$ cat src/rtl/alu_disp_pkg.sv
// Shared types and constants for the ALU result display path.
// Holds the converter state encoding, sign/blank letter codes and BCD geometry.
package alu_disp_pkg;

    typedef enum logic [1:0] {
        S_IDLE  = 2'd0,
        S_LOAD  = 2'd1,
        S_SHIFT = 2'd2,
        S_DONE  = 2'd3
    } state_e;

    localparam logic [3:0] CODE_MINUS = 4'hA;
    localparam logic [3:0] CODE_BLANK = 4'hF;

    localparam int BCD_DIGITS = 3;
    localparam int BCD_W      = 4 * BCD_DIGITS;

endpackage

$ cat src/rtl/bcd_convert_seq_if.sv
// Request/result bundle between the ALU result path and the BCD converter.
// start is sampled only while busy=0; done is a one-cycle pulse marking new digits.
interface bcd_convert_seq_if #(
    parameter int WIDTH = 8
);
    logic             start;
    logic [WIDTH-1:0] bin_in;
    logic             busy;
    logic             done;
    logic [3:0]       Ones;
    logic [3:0]       Tens;
    logic [3:0]       Hundreds;
    logic [3:0]       Letters;

    modport master (
        output start, bin_in,
        input  busy, done, Ones, Tens, Hundreds, Letters
    );

    modport slave (
        input  start, bin_in,
        output busy, done, Ones, Tens, Hundreds, Letters
    );
endinterface

$ cat src/rtl/bcd_add3.sv
// One double-dabble correction step for a single BCD nibble:
// values of 5 or more get +3 so the following left shift carries into the next digit.
module bcd_add3 (
    input  logic [3:0] nib_i,
    output logic [3:0] nib_o
);
    assign nib_o = (nib_i >= 4'd5) ? (nib_i + 4'd3) : nib_i;
endmodule

$ cat src/rtl/bcd_convert_seq.sv
// Iterative shift-add-3 binary-to-BCD converter with sign letter for the display mux.
// Digit outputs are registered and only move on the done pulse.
module bcd_convert_seq
    import alu_disp_pkg::*;
#(
    parameter int         WIDTH      = 8,
    parameter bit         SIGNED_IN  = 1'b1,
    parameter logic [3:0] CODE_MINUS = alu_disp_pkg::CODE_MINUS,
    parameter logic [3:0] CODE_BLANK = alu_disp_pkg::CODE_BLANK
) (
    input  logic                clk,
    input  logic                rst_n,
    bcd_convert_seq_if.slave    bus,
    output state_e              dbg_state
);

    localparam int CNT_W = $clog2(WIDTH + 1);

    state_e             state_q, state_d;
    logic [WIDTH-1:0]   mag_q, mag_d;
    logic [BCD_W-1:0]   bcd_q, bcd_d;
    logic [BCD_W-1:0]   bcd_adj;
    logic [CNT_W-1:0]   cnt_q, cnt_d;
    logic               sign_q, sign_d;
    logic               done_q, done_d;
    logic [3:0]         ones_q, ones_d;
    logic [3:0]         tens_q, tens_d;
    logic [3:0]         hundreds_q, hundreds_d;
    logic [3:0]         letters_q, letters_d;
    logic [BCD_W+WIDTH-1:0] shifted;

    for (genvar g = 0; g < BCD_DIGITS; g++) begin : g_add3
        bcd_add3 u_add3 (
            .nib_i (bcd_q[4*g +: 4]),
            .nib_o (bcd_adj[4*g +: 4])
        );
    end

    // Corrected digits and remaining magnitude shift as one register pair.
    assign shifted = {bcd_adj, mag_q} << 1;

    always_comb begin
        state_d    = state_q;
        mag_d      = mag_q;
        bcd_d      = bcd_q;
        cnt_d      = cnt_q;
        sign_d     = sign_q;
        done_d     = 1'b0;
        ones_d     = ones_q;
        tens_d     = tens_q;
        hundreds_d = hundreds_q;
        letters_d  = letters_q;

        case (state_q)
            S_IDLE: begin
                if (bus.start) begin
                    mag_d   = bus.bin_in;
                    state_d = S_LOAD;
                end
            end
            S_LOAD: begin
                // Negating the most negative value wraps to 2^(WIDTH-1), which is the correct magnitude.
                sign_d  = SIGNED_IN && mag_q[WIDTH-1];
                mag_d   = sign_d ? -mag_q : mag_q;
                bcd_d   = '0;
                cnt_d   = CNT_W'(WIDTH);
                state_d = S_SHIFT;
            end
            S_SHIFT: begin
                bcd_d = shifted[BCD_W+WIDTH-1 -: BCD_W];
                mag_d = shifted[WIDTH-1:0];
                cnt_d = cnt_q - CNT_W'(1);
                if (cnt_q == CNT_W'(1)) begin
                    state_d = S_DONE;
                end
            end
            S_DONE: begin
                ones_d     = bcd_q[3:0];
                tens_d     = bcd_q[7:4];
                hundreds_d = bcd_q[11:8];
                letters_d  = sign_q ? CODE_MINUS : CODE_BLANK;
                done_d     = 1'b1;
                state_d    = S_IDLE;
            end
            default: begin
                state_d = S_IDLE;
            end
        endcase
    end

    always_ff @(posedge clk or negedge rst_n) begin
        if (!rst_n) begin
            state_q    <= S_IDLE;
            mag_q      <= '0;
            bcd_q      <= '0;
            cnt_q      <= '0;
            sign_q     <= 1'b0;
            done_q     <= 1'b0;
            ones_q     <= 4'd0;
            tens_q     <= 4'd0;
            hundreds_q <= 4'd0;
            letters_q  <= CODE_BLANK;
        end else begin
            state_q    <= state_d;
            mag_q      <= mag_d;
            bcd_q      <= bcd_d;
            cnt_q      <= cnt_d;
            sign_q     <= sign_d;
            done_q     <= done_d;
            ones_q     <= ones_d;
            tens_q     <= tens_d;
            hundreds_q <= hundreds_d;
            letters_q  <= letters_d;
        end
    end

    assign bus.busy     = (state_q != S_IDLE);
    assign bus.done     = done_q;
    assign bus.Ones     = ones_q;
    assign bus.Tens     = tens_q;
    assign bus.Hundreds = hundreds_q;
    assign bus.Letters  = letters_q;
    assign dbg_state    = state_q;

endmodule

$ cat src/flat_wrapper.sv
// flat-port wrapper written by rule: the top's interface ports become plain ports
module bcd_convert_seq_flat import alu_disp_pkg::*;
#(
    parameter int         WIDTH      = 8,
    parameter bit         SIGNED_IN  = 1'b1,
    parameter logic [3:0] CODE_MINUS = alu_disp_pkg::CODE_MINUS,
    parameter logic [3:0] CODE_BLANK = alu_disp_pkg::CODE_BLANK
)
  (clk, rst_n, dbg_state, bus_start, bus_bin_in, bus_busy, bus_done, bus_Ones, bus_Tens, bus_Hundreds, bus_Letters);
  bcd_convert_seq_if #(.WIDTH(WIDTH)) bus_i ();
  input  logic clk;
  input  logic rst_n;
  output state_e dbg_state;
  input wire logic [$bits(bus_i.start)-1:0] bus_start;
  input wire logic [$bits(bus_i.bin_in)-1:0] bus_bin_in;
  output wire logic [$bits(bus_i.busy)-1:0] bus_busy;
  output wire logic [$bits(bus_i.done)-1:0] bus_done;
  output wire logic [$bits(bus_i.Ones)-1:0] bus_Ones;
  output wire logic [$bits(bus_i.Tens)-1:0] bus_Tens;
  output wire logic [$bits(bus_i.Hundreds)-1:0] bus_Hundreds;
  output wire logic [$bits(bus_i.Letters)-1:0] bus_Letters;
  assign bus_i.start = bus_start;
  assign bus_i.bin_in = bus_bin_in;
  assign bus_busy = bus_i.busy;
  assign bus_done = bus_i.done;
  assign bus_Ones = bus_i.Ones;
  assign bus_Tens = bus_i.Tens;
  assign bus_Hundreds = bus_i.Hundreds;
  assign bus_Letters = bus_i.Letters;
  bcd_convert_seq #(.WIDTH(WIDTH), .SIGNED_IN(SIGNED_IN), .CODE_MINUS(CODE_MINUS), .CODE_BLANK(CODE_BLANK)) u_core (.clk(clk), .rst_n(rst_n), .bus(bus_i), .dbg_state(dbg_state));
endmodule
$ cat config.mk
export PLATFORM = asap7
export DESIGN_NAME = bcd_convert_seq_flat
export DESIGN_NICKNAME = d
export VERILOG_FILES = /design/src/rtl/alu_disp_pkg.sv /design/src/rtl/bcd_convert_seq_if.sv /design/src/rtl/bcd_add3.sv /design/src/rtl/bcd_convert_seq.sv /design/src/flat_wrapper.sv
export SDC_FILE = /design/constraint.sdc
export NUM_CORES = 1
export LEC_CHECK = 0
export BUFFER_PORTS_ARGS = -buffer_cell BUFx2_ASAP7_75t_R
export CELL_PAD_IN_SITES_DETAIL_PLACEMENT = 1
export CELL_PAD_IN_SITES_GLOBAL_PLACEMENT = 2
export CORE_AREA = 1.2 1.2 10.8 11
export CORNER = TC
export CTS_BUF_LIST = BUFx8_ASAP7_75t_R
export DETAILED_ROUTE_END_ITERATION = 6
export DIE_AREA = 0 0 12 12.2
export PLACE_DENSITY = 0.92
export SYNTH_ARGS = -nofsm -noshare
export SYNTH_HDL_FRONTEND = slang
export SYNTH_HIERARCHICAL = 1
export SYNTH_MINIMUM_KEEP_SIZE = 0
export SYNTH_SLANG_ARGS = --single-unit
$ cat constraint.sdc
# times in ps, capacitances in fF
create_clock -name clk -period 420 [get_ports clk]
set_clock_uncertainty 5 [all_clocks]
set_input_delay 42 -clock clk [delete_from_list [all_inputs] [get_ports clk]]
set_output_delay 42 -clock clk [all_outputs]
set_load 5 [all_outputs]
==> impl_metrics.yaml, run 1 <==
run_status:
  outcome: "complete, no violations"
grt:
  grt_overflow: 0
  grt_pass1_vias: 2569
  grt_max_degree: 42
  grt_pass1_wl_mm: 1.23
  grt_use_total: 0.0623
clocking:
  clk_latency_ps: 48
  cts_hold_buf: 0
  clock_path_buffers: 2
  clkSinkCount: 41
  root_buffer: "BUFx8"
  post-cts-setup-buffers: 0
  cts_resized: 0
  cts_buffers: 5
  htree_levels: 2
  cts_tree: "done"
  clkTransAtPathRegs_ps: 17
worst_setup_path:
  r2r-end: "u_core/mag_q[2]"
  cp-start-kind: "flip-flop"
  critPathTopFamily: "flip-flops"
  arrival_ps: 274
  max_stage_delay_ps: 107
  worstReg2RegStart: "u_core/dbg_state[0]"
  r2r_setup_slack_ps: 112
  slowest_stage: "DFFASRHQNx1"
  worstRegToRegCells: 5
  crit_required_ps: 373
  crit_path_end_kind: "output pin"
  cp_cell_sequence: "BUFx3, NAND2x2, BUFx2"
  critical_path_buf_inv_count: 2
  cp_max_fo: 17
  critical_path_class: "flip-flop to output pin"
routing:
  vias: 2722
  drc: 0
  routedWlPerCell_um: 1.73
  route.m4.wl_um: 49
  viasPerCell: 6.37
  wl_m3_um: 369
  totalWireLength_um: 740
  m2Wirelength_um: 308
  ant_nets: 0
  drt_iter0_markers: 62
  first_pass_iters: 5
cells_and_area:
  num_antenna_cells: 0
  final_layout_size_suffix_gt1_frac: 0.317
  utilization: 0.488
  nFillCells: 638
  final_cell_area_um2: 44.0
  syn_to_final_growth_pct: 15.9
  multi_input_comb_area_um2: 18.6
  final_cell_mix: "INVx1, TIEHIx1, DFFASRHQNx1, BUFx2, AO21x1"
  seq_area_um2: 15.5
  final_common_cell: "INVx1"
  final_nets: 367
place:
  port_buffers: 28
  place_congestion: 0.518
  dp_hpwl_um: 517
  dpl_cell_area_um2: 42.9
sta:
  finalCriticalPeriod_ps: 321
  worst_slew_pin_slew_ps: 185
  tns_ps: 0
  min_period_over_period: 0.765
  rsz0062_at_grt: "no"
  hold_viol: 0
  max_freq_mhz: 3110
  drv_slew: 0
  maxSlewHeadroom: 0.421
  setup_viol: 0
die:
  start_util: 0.421
  dieArea_um2: 146
  rows: 35
  ios: 31
  coreArea_um2: 90.3
  die_y_um: 12.2
  die_width_um: 12
run:
  maxCapViolations: 0
hold_path:
  hold_start: "bus_bin_in[0]"
  min_to: "u_core/mag_q[0]"
  holdPathStages: 2
  worst_hold_path_type: "primary input to flip-flop"
power:
  ir_drop_uv: 4720
  leakagePower_uw: 0.0293
  power_per_cell_area_nw_per_um2: 18200
yosys:
  avgSynthCellArea_um2: 0.130
  ys.warnings.count: 36
  syn_area_um2: 38.0
  syn_inst: 292
metrics by stage:
| stage | hold WS, ps | total power (µW) | worst slack [ps] | cells |
|---|---|---|---|---|
| 2_1_floorplan | 10.3 | 655 | 183 | 334 |
| 3_3_place_gp | 64.2 | 712 | 121 | 419 |
| 3_5_place_dp | 64.5 | 718 | 117 | 419 |
| 4_1_cts | 9.54 | 808 | 99.6 | 427 |
| 5_1_grt | 9.34 | 838 | 90.1 | 427 |
| 6_report | 10.3 | 802 | 98.5 | 427 |
power by group:
part           internal, µW  switching (µW)
Clock                  44.4            44.3
Combinational           217             254
Sequential              195            47.0
flip-flops by register name, indices dropped and copies added (netlist names):
register / cells
u_core/sign_q: 1
u_core/bus.Ones: 4
u_core/dbg_state: 2
u_core/bus.Tens: 4
u_core/bus.Letters: 1
u_core/bus.Hundreds: 4
u_core/bus.done: 1
u_core/bcd_q: 12
u_core/mag_q: 8
u_core/cnt_q: 4
how the worst max path moves through the flow:
stage / from / end / slack [ps] / depth (start not counted)
6_report: u_core/dbg_state[0] / bus_busy / 99 / 3
5_1_grt: u_core/dbg_state[0] / bus_busy / 90 / 3
4_1_cts: u_core/dbg_state[0] / bus_busy / 100 / 3
3_5_place_dp: u_core/dbg_state[0] / u_core/mag_q[2] / 117 / 5
3_3_place_gp: u_core/dbg_state[0] / u_core/mag_q[2] / 121 / 5
2_1_floorplan: u_core/dbg_state[0] / u_core/mag_q[2] / 183 / 5
area by class of cell:
cell class,count,share of cell area
Clock buffer,5,0.0199
Clock inverter,3,0.00596
Inverter,52,0.0533
Multi-Input combinational cell,180,0.423
Sequential cell,41,0.353
Tap cell,70,0.0463
Tie cell,43,0.0427
Timing Repair Buffer,33,0.0563
worst reg2reg max path, stage by stage (launching register included):
cell	delay, ps
DFFASRHQNx1	107
BUFx3	55
NAND2x2	30
OR2x2	36
OA211x2	32
OA211x2	26
per-layer routing:
metal / vias up / share of wire / global-route usage
M3: 116 / 0.50 / 0.127
M4: 18 / 0.066 / 0.0186
M5: 0 / 0.018 / 0.0142
M6: 0 / 0 / 0
M1: 1061 / - / -
M2: 1527 / 0.42 / 0.143
M7: - / 0 / 0
Power figures use the tool's default switching activity.
==> inputs of run 2 (changes only) <==
CORE_AREA = 1.2 1.2 11.1 11.3   (was 1.2 1.2 10.8 11)
DIE_AREA = 0 0 12.3 12.5   (was 0 0 12 12.2)
PLACE_DENSITY = 0.88   (was 0.92)
clock period = 340 ps   (was 420 ps; I/O delays follow)
==> run 2 against run 1 <==
  * Sequential cell count unchanged
  * Routed wire length unchanged
  * Sequential power rose by 25%
  * Via count up 0.70%
  * Global-route usage fell by 0.11 points
  * Combinational power up 22%
  * Non-clock buffer count is the same
  * Sequential share of layout area about the same
  * Register-to-register slack lost 56 ps
  * Die area up 5.0%
  * Critical endpoint is now dbg_state[1]
  * Largest cell class unchanged
  * Largest power group unchanged
==> impl_metrics.yaml, run 2 (synthesis gave the netlist of run 1 again) <==
run_status:
  outcome: "complete, no violations"
worst_setup_path:
  crit_path_end_kind: "output pin"
  worstReg2RegStart: "u_core/dbg_state[1]"
  crit_required_ps: 301
  cp_max_fo: 24
  critical_path_class: "flip-flop to output pin"
  arrival_ps: 260
  r2r-end: "u_core/bcd_q[6]"
  worstRegToRegCells: 3
  r2r_setup_slack_ps: 56
  cp-start-kind: "flip-flop"
run:
  maxCapViolations: 0
power:
  p_total_uw: 989
  pwr-share-comb: 0.582
  power.share.clock: 0.111
  internal_power_uw: 564
  power_per_cell_area_nw_per_um2: 22400
  switching_share: 0.430
  switchingPower_uw: 425
  leakagePower_uw: 0.0293
  p_seq_frac: 0.307
  ir_drop_uv: 4530
clocking:
  clk_latency_ps: 49
  clkSinkCount: 41
  clock_path_buffers: 2
  cts_hold_buf: 0
  cts_buffers: 5
  post-cts-setup-buffers: 0
  cts_tree: "done"
  cts_resized: 0
  clkTransAtPathRegs_ps: 18
  root_buffer: "BUFx8"
  htree_levels: 2
grt:
  grt_use_total: 0.0612
  grt_max_degree: 42
  grt_pass1_wl_mm: 1.23
  grt_overflow: 0
  grt_pass1_vias: 2705
cells_and_area:
  largest_reg_flops: 12
  utilization: 0.462
  num_antenna_cells: 0
  final_layout_size_suffix_gt1_frac: 0.317
  syn_to_final_growth_pct: 16.0
  final_common_cell: "INVx1"
  fin_cells: 429
  regMostFlops: "u_core/bcd_q"
  final_nets: 367
  final_cell_mix: "INVx1, TIEHIx1, DFFASRHQNx1, BUFx2, AO21x1"
  top_regs: "u_core/bcd_q (12), u_core/mag_q (8)"
sta:
  max_freq_mhz: 3350
  rsz0062_at_grt: "no"
  finalWorstSetupSlack_ps: 41.4
  finalCriticalPeriod_ps: 299
  min_period_over_period: 0.878
  tns_ps: 0
  drv_slew: 0
  hold_viol: 0
  setup_viol: 0
  maxSlewHeadroom: 0.415
  worst_slew_pin_slew_ps: 187
routing:
  ant_nets: 0
  routedWlPerCell_um: 1.72
  m2Wirelength_um: 300
  top_layer: "M5"
  drc: 0
  wl_m3_um: 374
  totalWireLength_um: 740
  vias: 2741
  route.m4.wl_um: 43
  viasPerCell: 6.39
  drt_iter0_markers: 88
  first_pass_iters: 3
die:
  die_y_um: 12.5
  dieArea_um2: 154
  rows: 36
  die_width_um: 12.3
  start_util: 0.398
  coreArea_um2: 95.5
  ios: 31
hold_path:
  holdPathStages: 2
  min_to: "u_core/mag_q[0]"
  worst_hold_path_type: "primary input to flip-flop"
  hold_start: "bus_bin_in[0]"
place:
  place_congestion: 0.530
  dp_slack_ps: 55.8
  place_inst: 421
  dp_hpwl_um: 518
  port_buffers: 28
-- run 2: cell count changes in the layout (fill, tap and decap cells not counted) --
cell / change
INVx2: +1
INVx3: -2
INVx4: +1
-- run 2: stage by stage --
step	hold WS [ps]	area (µm²)
after CTS	1.01	44.1
final	1.22	44.1
after global routing	0.423	44.1
after detailed placement	56.2	43.0
after floorplan	2.33	39.8
after global placement	55.8	43.0
-- run 2: power groups by stage --
stage	Sequential, µW	Combinational, µW	Clock, µW
after global routing	309	609	117
final	303	576	110
after CTS	304	581	112
after floorplan	287	523	0
after global placement	306	572	0
after detailed placement	307	580	0
-- run 2: critical path, cell delays in order (launching register included) --
cell and delay, ps:
DFFASRHQNx1 101, INVx2 20, BUFx3 45, BUFx2 41
-- run 2: worst max-delay path by stage --
stage          slack, ps  cells after the start                start         endpoint
2_1_floorplan        103                      5  u_core/dbg_state[0]  u_core/mag_q[2]
3_3_place_gp          64                      3  u_core/dbg_state[1]  u_core/bcd_q[5]
3_5_place_dp          56                      3  u_core/dbg_state[1]  u_core/bcd_q[6]
4_1_cts               41                      3  u_core/dbg_state[1]     dbg_state[1]
5_1_grt               32                      3  u_core/dbg_state[1]     dbg_state[1]
6_report              41                      3  u_core/dbg_state[1]     dbg_state[1]
-- run 2: layout make-up --
| class | count | area [µm²] |
|---|---|---|
| Clock buffer | 5 | 0.875 |
| Tie cell | 43 | 1.88 |
| Sequential cell | 41 | 15.5 |
| Timing Repair Buffer | 33 | 2.48 |
| Multi-Input combinational cell | 180 | 18.6 |
| Clock inverter | 3 | 0.262 |
| Tap cell | 72 | 2.10 |
| Inverter | 52 | 2.35 |
| Fill cell | 665 | 51.4 |
-- run 2: routing by layer --
| layer | global-route usage | up-vias |
|---|---|---|
| M1 | - | 1061 |
| M2 | 0.136 | 1555 |
| M3 | 0.127 | 103 |
| M4 | 0.0164 | 22 |
| M5 | 0.0175 | 0 |
| M6 | 0 | 0 |
| M7 | 0 | - |
==> inputs of run 3 (changes only) <==
CORE_AREA = 1.2 1.2 10.3 12.3   (was 1.2 1.2 11.1 11.3)
DIE_AREA = 0 0 11.5 13.5   (was 0 0 12.3 12.5)
GPL_TIMING_DRIVEN = 0   (was not set)
PLACE_DENSITY = 0.87   (was 0.88)
REMOVE_ABC_BUFFERS = 1   (was not set)
==> run 3 against run 2 <==
  * Largest power group unchanged
  * Combinational power hardly changed
  * Highest routed layer unchanged
  * Register-to-register slack worse by 44 ps
  * Critical path type is now flip-flop to flip-flop
  * Global-route usage is 0.38 points lower
  * Critical path depth is 1 higher
  * Sequential power hardly changed
  * Sequential cell count stayed put
==> impl_metrics.yaml, run 3 (synthesis gave the netlist of run 1 again) <==
routing:
  vias: 2664
  drc: 0
  viasPerCell: 6.12
  m2Wirelength_um: 290
  top_layer: "M5"
  routedWlPerCell_um: 1.63
  first_pass_iters: 3
  route.m4.wl_um: 44
  totalWireLength_um: 708
  ant_nets: 0
  wl_m3_um: 358
  drt_iter0_markers: 64
sta:
  hold_viol: 0
  max_freq_mhz: 3050
  finalWorstSetupSlack_ps: 12.3
  drv_slew: 0
  whs_ps: 4.95
  setup_viol: 0
  min_period_over_period: 0.964
  maxSlewHeadroom: 0.419
  rsz0062_at_grt: "no"
  worst_slew_pin_slew_ps: 186
  finalCriticalPeriod_ps: 328
grt:
  grt_pass1_vias: 2525
  grt_overflow: 0
  grt_max_degree: 42
  grt_use_total: 0.0574
  grt_pass1_wl_mm: 1.18
worst_setup_path:
  critical_path_buf_inv_count: 1
  crit_path_end_kind: "flip-flop"
  slowest_stage: "DFFASRHQNx1"
  arrival_ps: 354
  cp_max_fo: 18
  max_stage_delay_ps: 118
  cp-start-kind: "flip-flop"
  crit_required_ps: 366
  critPathTopFamily: "flip-flops"
  cp_cell_sequence: "INVx2, AND3x1, OA21x2, OA211x2"
  critical_path_class: "flip-flop to flip-flop"
clocking:
  htree_levels: 2
  cts_buffers: 5
  clkTransAtPathRegs_ps: 17
  cts_tree: "done"
  clock_path_buffers: 2
  clk_latency_ps: 48
  root_buffer: "BUFx8"
  clkSinkCount: 41
cells_and_area:
  seq_area_um2: 15.5
  final_nets: 365
  multi_input_comb_area_um2: 18.6
  final_common_cell: "INVx1"
  largest_reg_flops: 12
  regMostFlops: "u_core/bcd_q"
  nFillCells: 677
  final_layout_size_suffix_gt1_frac: 0.313
  syn_to_final_growth_pct: 16.7
  num_antenna_cells: 0
  final_cell_mix: "INVx1, TIEHIx1, DFFASRHQNx1, BUFx2, AO21x1"
  top_regs: "u_core/bcd_q (12), u_core/mag_q (8)"
power:
  ir_drop_uv: 5430
  leakagePower_uw: 0.0294
  power_per_cell_area_nw_per_um2: 22400
run_status:
  outcome: "complete, no violations"
place:
  place_congestion: 0.501
  dp_hpwl_um: 455
  dp_slack_ps: -101
  port_buffers: 28
die:
  die_width_um: 11.5
  rows: 40
  ios: 31
  start_util: 0.390
  die_y_um: 13.5
  dieArea_um2: 155
  coreArea_um2: 97.4
hold_path:
  worst_hold_path_type: "primary input to flip-flop"
run:
  maxCapViolations: 0
## run 3: cell types whose count changed in the layout (fill, tap and decap cells not counted), sizes merged
cell	before	now
BUF	38	37
INV	55	54
## run 3: final cells by class
cell class                      count  share of cell area
Multi-Input combinational cell    180               0.420
Sequential cell                    41               0.350
Timing Repair Buffer               31              0.0552
Inverter                           52              0.0536
Tap cell                           80              0.0526
Tie cell                           43              0.0424
Clock buffer                        6              0.0237
Clock inverter                      2             0.00263
## run 3: where the power goes
group          switching (µW)  total [µW]  leakage (µW)  internal, µW
registers                65.0         306       0.00715           241
clock network            49.4         111       0.00153          61.6
logic                     305         575        0.0208           269
## run 3: path summary, 6_finish.rpt
check | start | to | slack, ps | cells past startpoint
setup reg to reg | u_core/dbg_state[0] | u_core/mag_q[4] | 12 | 4
hold reg to reg | u_core/bcd_q[5] | u_core/bus.Tens[1] | 64 | 2
max in group asynchronous | rst_n | u_core/bus.Letters[0] | 240 | 1
hold / removal | bus_bin_in[0] | u_core/mag_q[0] | 5 | 2
setup / recovery | u_core/dbg_state[0] | u_core/mag_q[4] | 12 | 4
min in group asynchronous | rst_n | u_core/bus.Ones[3] | 13 | 1
## run 3: layer usage
metal	track usage	vias up
M4	0.0183	15
M3	0.124	80
M2	0.121	1512
M5	0.0160	0
M6	0	0
M7	0	-
M1	-	1057
## run 3: what timing repair did
item / 4_1_cts / 5_1_grt
setup buffers: 3 / 0
setup endpoints to repair: 40 / 1
pin swaps: 0 / 0
hold buffers: 0 / 0
resized for setup: 1 / 1
## run 3: metrics by stage
step | cells | TNS, ps | area [µm²] | total power (µW) | utilization
floorplan | 316 | -245 | 38.4 | 782 | -
global placement | 424 | -1637 | 42.8 | 869 | 0.439
detailed placement | 424 | -1634 | 42.8 | 876 | 0.439
CTS | 435 | 0 | 44.4 | 998 | 0.455
global route | 435 | 0 | 44.4 | 1030 | 0.456
finish | 435 | 0 | 44.4 | 992 | 0.456
